File: config.mk
export PLATFORM = asap7
export DESIGN_NAME = ldl_delay_pipe_v2
export DESIGN_NICKNAME = d
export VERILOG_FILES = /design/src/rtl/ldl_delay_pipe_v2_pkg.sv /design/src/rtl/ldl_delay_pipe_v2_stage.sv /design/src/rtl/ldl_delay_pipe_v2.sv
export SDC_FILE = /design/constraint.sdc
export NUM_CORES = 1
export LEC_CHECK = 0
export ABC_AREA = 1
export BUFFER_PORTS_ARGS = -buffer_cell BUFx2_ASAP7_75t_R
export CAP_MARGIN = 20
export CORE_UTILIZATION = 25
export CORNER = WC
export CTS_BUF_LIST = BUFx4_ASAP7_75t_R
export DETAILED_ROUTE_END_ITERATION = 10
export HOLD_SLACK_MARGIN = 12.0
export PLACE_DENSITY = 0.51
export SLEW_MARGIN = 30
export SYNTH_ARGS = -nofsm -noshare
export SYNTH_HDL_FRONTEND = slang
export SYNTH_HIERARCHICAL = 1
export SYNTH_MINIMUM_KEEP_SIZE = 0
export SYNTH_SLANG_ARGS = --single-unit
File: constraint.sdc
# times in ps, capacitances in fF
create_clock -name i_clk -period 836 [get_ports i_clk]
set_input_delay 209 -clock i_clk [delete_from_list [all_inputs] [get_ports i_clk]]
set_output_delay 209 -clock i_clk [all_outputs]
set_load 1 [all_outputs]
File: src/rtl/ldl_delay_pipe_v2_pkg.sv
// Shared definitions for the LDL programmable-depth delay blocks: drain FSM
// state encoding and the depth range check used when a new level is requested.
package LDL_pkg;

    typedef enum logic [1:0] {
        RUN   = 2'd0,
        DRAIN = 2'd1,
        APPLY = 2'd2
    } ldl_dly_state_t;

    // A requested depth is usable only if it selects an existing physical stage.
    function automatic logic level_ok(input int level, input int max_level);
        return (level >= 1) && (level <= max_level);
    endfunction

endpackage

File: src/rtl/ldl_delay_pipe_v2_stage.sv
// One pipeline stage: CHANNELS*WIDTH data register plus its valid bit.
// Data reset on rst/flush exists only when LDL_DELAY_DATA_RST_EN is defined.
module ldl_delay_stage
    import LDL_pkg::*;
#(
    parameter int DW = 8
) (
    input  logic          i_clk,
    input  logic          i_rst,
    input  logic          i_en,
    input  logic          i_flush,
    input  logic          i_drop,
    input  logic [DW-1:0] i_d,
    input  logic          i_v,
    output logic [DW-1:0] o_d,
    output logic          o_v
);

    logic [DW-1:0] r_d;
    logic          r_v;

    // Valid clears ignore en: a flush or depth change must never be stalled.
    // NOTE: sequential state uses <= so every stage samples its neighbour's old value.
    always_ff @(posedge i_clk) begin
        if (i_rst || i_flush || i_drop) begin
            r_v <= 1'b0;
        end else if (i_en) begin
            r_v <= i_v;
        end
    end

`ifdef LDL_DELAY_DATA_RST_EN
    always_ff @(posedge i_clk) begin
        if (i_rst || i_flush) begin
            r_d <= '0;
        end else if (i_en) begin
            r_d <= i_d;
        end
    end
`else
    // NOTE: data registers are deliberately reset-free; the valid bit alone qualifies them.
    always_ff @(posedge i_clk) begin
        if (i_en) begin
            r_d <= i_d;
        end
    end
`endif

    assign o_d = r_d;
    assign o_v = r_v;

endmodule

File: src/rtl/ldl_delay_pipe_v2.sv
// Multi-channel valid-qualified delay pipe with runtime depth and drain-safe
// reconfiguration. Optional data reset: define LDL_DELAY_DATA_RST_EN.
module ldl_delay_pipe_v2
    import LDL_pkg::*;
#(
    parameter  int WIDTH     = 8,
    parameter  int CHANNELS  = 1,
    parameter  int MAX_LEVEL = 8,
    parameter  int DEF_LEVEL = MAX_LEVEL,
    localparam int LW        = $clog2(MAX_LEVEL + 1),
    localparam int DW        = CHANNELS * WIDTH
) (
    input  logic          i_clk,
    input  logic          i_rst,
    input  logic          i_en,
    input  logic          i_flush,
    input  logic          i_in_vld,
    output logic          o_in_rdy,
    input  logic [DW-1:0] i_din,
    output logic          o_out_vld,
    output logic [DW-1:0] o_dout,
    input  logic          i_cfg_load,
    input  logic [LW-1:0] i_cfg_level,
    output logic          o_cfg_busy,
    output logic          o_cfg_err,
    output logic [LW-1:0] o_cur_level,
    output logic [LW-1:0] o_occupancy
);

    ldl_dly_state_t r_state;
    ldl_dly_state_t w_state_nxt;

    logic [LW-1:0] r_cur_level;
    logic [LW-1:0] r_pend_level;
    logic [LW-1:0] r_occ;
    logic          r_cfg_err;

    logic          w_accept;
    logic          w_deliver;
    logic          w_req_ok;
    logic          w_req_bad;
    logic          w_apply;
    logic [DW-1:0] w_tap_d;
    logic          w_tap_v;

    // Index 0 is the pipe input; index k+1 is the output of stage k.
    logic [DW-1:0]    w_d [MAX_LEVEL+1];
    logic [MAX_LEVEL:0] w_v;

    assign o_in_rdy  = i_en & ~i_flush & (r_state == RUN);
    assign w_accept  = i_in_vld & o_in_rdy;
    assign w_deliver = i_en & o_out_vld;

    assign w_d[0] = i_din;
    assign w_v[0] = w_accept;

    for (genvar k = 0; k < MAX_LEVEL; k++) begin : g_stage
        ldl_delay_stage #(
            .DW (DW)
        ) u_stage (
            .i_clk   (i_clk),
            .i_rst   (i_rst),
            .i_en    (i_en),
            .i_flush (i_flush),
            .i_drop  (w_apply),
            .i_d     (w_d[k]),
            .i_v     (w_v[k]),
            .o_d     (w_d[k+1]),
            .o_v     (w_v[k+1])
        );
    end

    // NOTE: every always_comb output gets a default first so no latch is inferred.
    always_comb begin
        w_tap_d = '0;
        w_tap_v = 1'b0;
        for (int k = 0; k < MAX_LEVEL; k++) begin
            if (r_cur_level == LW'(k + 1)) begin
                w_tap_d = w_d[k+1];
                w_tap_v = w_v[k+1];
            end
        end
    end

    assign o_out_vld = w_tap_v & ~i_flush;
    assign o_dout    = w_tap_d;

    // FSM only moves on en cycles, so a stalled pipe also stalls its reconfiguration.
    always_comb begin
        w_state_nxt = r_state;
        w_req_ok    = 1'b0;
        w_req_bad   = 1'b0;
        w_apply     = 1'b0;
        case (r_state)
            RUN: begin
                if (i_en && i_cfg_load) begin
                    if (level_ok(32'(i_cfg_level), MAX_LEVEL)) begin
                        w_req_ok    = 1'b1;
                        w_state_nxt = DRAIN;
                    end else begin
                        w_req_bad = 1'b1;
                    end
                end
            end
            DRAIN: begin
                if (i_en && (r_occ == '0)) begin
                    w_state_nxt = APPLY;
                end
            end
            APPLY: begin
                if (i_en) begin
                    w_apply     = 1'b1;
                    w_state_nxt = RUN;
                end
            end
            default: begin
                w_state_nxt = RUN;
            end
        endcase
    end

    always_ff @(posedge i_clk) begin
        if (i_rst) begin
            r_state      <= RUN;
            r_cur_level  <= LW'(DEF_LEVEL);
            r_pend_level <= LW'(DEF_LEVEL);
            r_cfg_err    <= 1'b0;
        end else begin
            r_state   <= w_state_nxt;
            r_cfg_err <= w_req_bad;
            if (w_req_ok) begin
                r_pend_level <= i_cfg_level;
            end
            if (w_apply) begin
                r_cur_level <= r_pend_level;
            end
        end
    end

    // Counts valid samples in the active window; accept and deliver together cancel.
    always_ff @(posedge i_clk) begin
        if (i_rst) begin
            r_occ <= '0;
        end else if (i_flush || w_apply) begin
            r_occ <= '0;
        end else if (w_accept && !w_deliver) begin
            r_occ <= r_occ + LW'(1);
        end else if (!w_accept && w_deliver) begin
            r_occ <= r_occ - LW'(1);
        end
    end

    assign o_cfg_busy  = (r_state != RUN);
    assign o_cfg_err   = r_cfg_err;
    assign o_cur_level = r_cur_level;
    assign o_occupancy = r_occ;

endmodule

==> results of run 1 <==
through the flow:
stage	hold slack [ps]	utilization
finish	93.5	0.267
global route	99.7	0.267
CTS	95.1	0.264
detailed placement	97.6	0.258
global placement	97.9	0.258
floorplan	94.8	-
power breakdown:
| part | switching, mW | internal (mW) | total (mW) |
|---|---|---|---|
| clock network | 0.0355 | 0.0186 | 0.0542 |
| logic | 0.0194 | 0.0189 | 0.0388 |
| registers | 0.00778 | 0.112 | 0.120 |
| total | 0.0627 | 0.150 | 0.213 |
flip-flops by register name (all words and copies together), names as in the netlist:
signal and cells:
r_pend_level 4, o_cfg_err 1, g_stage.u_stage/o_d 64, o_cur_level 4, g_stage.u_stage/o_v 8, r_state 2
o_occupancy 4
path summary, 6_finish.rpt:
path / from / to / slack [ps] / cells after the start
worst max register to register: o_cur_level[0] / o_occupancy[2] / 193 / 12
worst max-delay path: o_cur_level[0] / o_dout[6] / 46 / 7
worst min register to register: r_pend_level[3] / o_cur_level[3] / 94 / 2
worst min-delay path: r_pend_level[3] / o_cur_level[3] / 94 / 2
cells in the mapped netlist (2+ instances only):
| cell type | count |
|---|---|
| INVx1 | 104 |
| NOR2x1 | 98 |
| DFFHQNx1 | 87 |
| AO21x1 | 55 |
| AO32x1 | 26 |
| NAND2x1 | 21 |
| AO21x2 | 16 |
| BUFx12f | 16 |
| AND2x2 | 14 |
| BUFx2 | 12 |
| OR3x1 | 9 |
| OAI21x1 | 8 |
| NOR2x2 | 7 |
| OA211x2 | 7 |
| AND3x1 | 6 |
| AOI21x1 | 6 |
| NAND3x1 | 5 |
| AO221x2 | 4 |
| OR4x1 | 3 |
| AND2x4 | 2 |
| INVx2 | 2 |
| INVx4 | 2 |
routing by layer:
| metal | wire [µm] | global-route usage | up-vias |
|---|---|---|---|
| M1 | - | - | 1690 |
| M2 | 470 | 0.0912 | 2070 |
| M3 | 490 | 0.0769 | 133 |
| M4 | 61 | 0.0131 | 39 |
| M5 | 41 | 0.0166 | 0 |
| M6 | 0 | 0 | 0 |
| M7 | 0 | 0 | - |
cells by family (layout without fill, tap and decap cells):
group,count (synthesis),after routing,synth area share
adders and majority gates,1,1,0.00314
AOI/OAI and AO/OA,124,124,0.199
and+or+nand+nor,169,169,0.247
xor gates and xnor gates,1,1,0.00247
DFF,87,87,0.391
buffers and inverters,139,165,0.158
layout make-up:
type / instances / area [µm²]
Multi-Input combinational cell: 295 / 29.3
Timing Repair Buffer: 40 / 3.56
Fill cell: 1158 / 187
Inverter: 109 / 4.94
Sequential cell: 87 / 25.4
Tap cell: 118 / 3.44
Clock buffer: 9 / 0.919
Clock inverter: 7 / 0.598
worst max-delay path, cell delays in order, from the launching register on:
cell and delay, ps:
DFFHQNx1 126, NOR2x1 87, NAND2x1 53, INVx1 45, AO32x1 57, AO21x1 36, OR3x1 47, BUFx2 32
==> flow_summary.toml, run 1 <==
[timing]
setup-tns-final_ps = 0
rsz0062_at_grt = "false"
fin_crit_ps = 790
setup_viol = 0
clock.fmax_mhz = 1270
fin_ws_ps = 46.2
worst_pin_slew_ps = 196
slew_headroom = 0.387
worst_clock_skew_ps = 6.47
final_hold_viol_count = 0
slew_viol_final = 0
period_share = 0.945

[logic_synthesis]
synthTopCellsByArea = "DFFHQNx1 (39%), NOR2x1 (13%), AO21x1 (7.4%)"
ys_seq_area_frac = 0.391
syn-instance-count = 521
yosysTopAreaCell = "DFFHQNx1"
synth_area_per_cell_um2 = 0.125
ys_seq_elements = 87
ys_async_sr_fraction = 0
yosys_warnings = 40
yosysTopAreaCellShare = 0.391
synth_nets = 540
synth_area_um2 = 64.9
yosysUniqueCellTypes = 33
ys.flop_type = "DFFHQNx1"

[finish]
drive_gt1_frac = 0.210
antenna_cells = 0
fin_area_um2 = 68.1
synthToLayoutAreaGrowth_pct = 4.94
nNetsFinal = 561
final_cell_mix = "INVx1 (104), NOR2x1 (98), DFFHQNx1 (87)"
final_common_cell = "INVx1"
layout.cells.non_filler = 665

[place]
hpwl_um = 766
io_buffer_count = 37
place.gp.congestion = 0.508
dp_cells = 647
placed_cell_area_um2 = 66.0
pre_cts_slack_ps = 145

[drt]
drt_iter0_drc = 77
vias_per_cell = 5.91
vias = 3932
wl_per_cell_um = 1.60
wirelength_mm = 1.06
ant_nets = 0
drc = 0
first_pass_iters = 4

[setup_path]
path_class = "reg -> out"
required_ps = 627
crit_path_start_kind = "flop"
cp.arrival_ps = 581
path_max_fanout = 11
endpoint_kind = "primary output"

[clocking]
cts.sinks = 87
holdBufCountCts = 0
insertion_delay_ps = 96
clock_path_buffers = 2
cts_setup_buffers = 0
cts_inserted_buffers = 9
cts_resized = 0
htreeDepth = 3
clockRootBuffer = "BUFx4"
tritoncts = "done"
clk_pin_slew_ps = 42

[grt]
grt_pass1_vias = 3725
grtUsageTotal = 0.0403
grt-ovfl-total = 0
grt_start_max_net_pins = 99
grt_pass1_wl_mm = 1.72

[power_and_ir_drop]
p_per_area_nw_per_um2 = 3130
p_leak_nw = 799
irDropWorstVdd_uv = 731
power_mw = 0.213

[job]
maxCapViolCount = 0

[status]
outcome = "completed"

[die]
core_region_area_um2 = 255
fp.dieArea_um2 = 328
initial_core_util = 0.254
num_io_pins = 38
row_count = 59
fp.dieW_um = 18.1
die_height_um = 18.1

[worst_hold_path]
timing.hold.worst.class = "reg -> reg"
(Power assumes the default switching activity.)
==> inputs of run 2 (changes only) <==
- ABC_AREA: 1 -> not set
- CORE_UTILIZATION: 25 -> 40
- PLACE_DENSITY: 0.51 -> 0.68
==> run 2 against run 1 <==
Maximum frequency rose by 2.8%. Clock power fell by 2%. Worst setup slack improved by 22 ps. Final cell count shrank 4.4%. Global-route usage grew 2.2 points. Register-to-register slack gained 19 ps. Sequential share of layout area rose by 0.096 points. Clock skew about the same. Power decreased by 0.53%. Flip-flop and latch count unchanged. Critical path type unchanged. Largest cell class unchanged. Largest power group unchanged.
==> flow_summary.toml, run 2 <==
[status]
outcome = "completed"

[timing]
slew_viol_final = 0
rsz0062_at_grt = "false"
final_hold_viol_count = 0
clock.fmax_mhz = 1300
period_share = 0.919
setup-tns-final_ps = 0
worst_pin_slew_ps = 195
slew_headroom = 0.389
fin_crit_ps = 768
worst_clock_skew_ps = 6.50
setup_viol = 0

[setup_path]
endpoint_kind = "primary output"
rr_endpoint = "o_occupancy[2]"
required_ps = 627
crit_path_start_kind = "flop"
rr_worst_depth = 12
r2r_slack_ps = 211
rr_startpoint = "o_cur_level[0]"
path_class = "reg -> out"
cp.arrival_ps = 559
path_max_fanout = 10

[logic_synthesis]
yosysUniqueCellTypes = 33
ys.flop_type = "DFFHQNx1"
synth_area_per_cell_um2 = 0.128
synth_area_um2 = 65.4
synthTopCellsByArea = "DFFHQNx1 (39%), AO21x1 (9.4%), NOR2x1 (8.2%)"
yosysTopAreaCellShare = 0.388
ys_seq_area_frac = 0.388
synth.most_common_cell = "INVx1"
synth_nets = 532
yosysTopAreaCell = "DFFHQNx1"
ys_seq_elements = 87
yosys_warnings = 40
syn-instance-count = 513
ys_async_sr_fraction = 0
synth_commonest_cells = "INVx1 (88), DFFHQNx1 (87), AO21x1 (70)"

[drt]
drc = 0
vias_per_cell = 6.48
first_pass_iters = 4
wirelength_mm = 1.07
wl_per_cell_um = 1.67
vias = 4120
ant_nets = 0
drt_iter0_drc = 108

[finish]
num-fill-cells = 808
nNetsFinal = 557
fin_area_um2 = 67.9
antenna_cells = 0
drive_gt1_frac = 0.260
synthToLayoutAreaGrowth_pct = 3.86
multi_input_area_um2 = 30.5
final_cell_mix = "INVx1 (88), DFFHQNx1 (87), AO21x1 (70)"
final_common_cell = "INVx1"
largest_reg_flops = 64
ff_latch_area_um2 = 25.4

[die]
die_height_um = 14.8
fp.dieW_um = 14.8
fp.dieArea_um2 = 219
core_region_area_um2 = 162
num_io_pins = 38
initial_core_util = 0.405
row_count = 47

[power_and_ir_drop]
irDropWorstVdd_uv = 932
p_leak_nw = 821
p_per_area_nw_per_um2 = 3120

[worst_hold_path]
hp-start = "g_stage[0].u_stage/o_v"
timing.hold.worst.class = "reg -> reg"
hold_depth = 2
min_to = "g_stage[0].u_stage/o_v"

[clocking]
clock_path_buffers = 2
clockRootBuffer = "BUFx4"
holdBufCountCts = 0
cts_resized = 0
cts_setup_buffers = 0
insertion_delay_ps = 96
tritoncts = "done"
cts.sinks = 87
cts_inserted_buffers = 9
clk_pin_slew_ps = 40
htreeDepth = 3

[place]
hpwl_um = 775
place.gp.congestion = 0.549
placed_cell_area_um2 = 65.9
io_buffer_count = 37

[grt]
grt_start_max_net_pins = 77
grt_pass1_wl_mm = 1.75
grt_pass1_vias = 3965
grtUsageTotal = 0.0622
grt-ovfl-total = 0

[job]
maxCapViolCount = 0
-- run 2: changes by cell type after synthesis, sizes merged, moves of 12 or more --
cell   delta
AO222    +15
AO32     -24
INV      -16
NOR2     -36
AND3     +12
-- run 2: routing by layer --
metal / global-route usage / vias to the layer above / wire length (µm)
M5: 0.0129 / 0 / 18
M3: 0.122 / 164 / 512
M6: 0 / 0 / 0
M1: - / 1734 / -
M4: 0.0316 / 23 / 98
M2: 0.136 / 2199 / 435
M7: 0 / - / 0
-- run 2: critical path, stage by stage (launching register included) --
cell	delay, ps
DFFHQNx1	133
NAND2x1	59
NOR2x1	36
AND2x2	54
AO222x2	69
AO221x1	47
AO21x1	34
BUFx2	30
-- run 2: metrics by stage --
| step | setup WS, ps | instances | hold WS [ps] | total power, mW | util |
|---|---|---|---|---|---|
| after CTS | 68.9 | 634 | 97.7 | 0.213 | 0.417 |
| after detailed placement | 145 | 619 | 97.1 | 0.163 | 0.408 |
| after global placement | 159 | 619 | 97.8 | 0.162 | 0.408 |
| after floorplan | 256 | 513 | 95.4 | 0.160 | - |
| after global routing | 43.1 | 636 | 102 | 0.219 | 0.420 |
| final | 68.0 | 636 | 97.5 | 0.212 | 0.420 |
-- run 2: cell families after synthesis --
family / Yosys count / synth area share
simple gates: 169 / 0.239
fa+ha+maj: 1 / 0.00312
compound gates: 133 / 0.222
flops: 87 / 0.388
buf+inv: 122 / 0.146
xor+xnor: 1 / 0.00245
-- run 2: how the worst max path moves through the flow --
stage | to | slack, ps | depth (start not counted) | from
4_1_cts | o_dout[3] | 69 | 7 | o_cur_level[2]
3_3_place_gp | o_occupancy[2] | 159 | 11 | i_en
3_5_place_dp | o_occupancy[2] | 145 | 11 | i_en
5_1_grt | o_dout[3] | 43 | 7 | o_cur_level[2]
6_report | o_dout[3] | 68 | 7 | o_cur_level[2]
2_1_floorplan | o_occupancy[2] | 256 | 10 | i_flush
-- run 2: cell type report --
type | count | share of cell area
clock buffers | 10 | 0.0150
clock inverters | 5 | 0.00644
inverters | 93 | 0.0612
multi-input cells | 304 | 0.449
flip-flops and latches | 87 | 0.373
well taps | 94 | 0.0403
repair buffers | 43 | 0.0543
-- run 2: power breakdown --
part           internal [mW]  leakage, nW  switching [mW]
Clock                 0.0193         23.6          0.0335
Sequential             0.112          246         0.00810
Combinational         0.0203          552          0.0180
Total                  0.152          821          0.0596
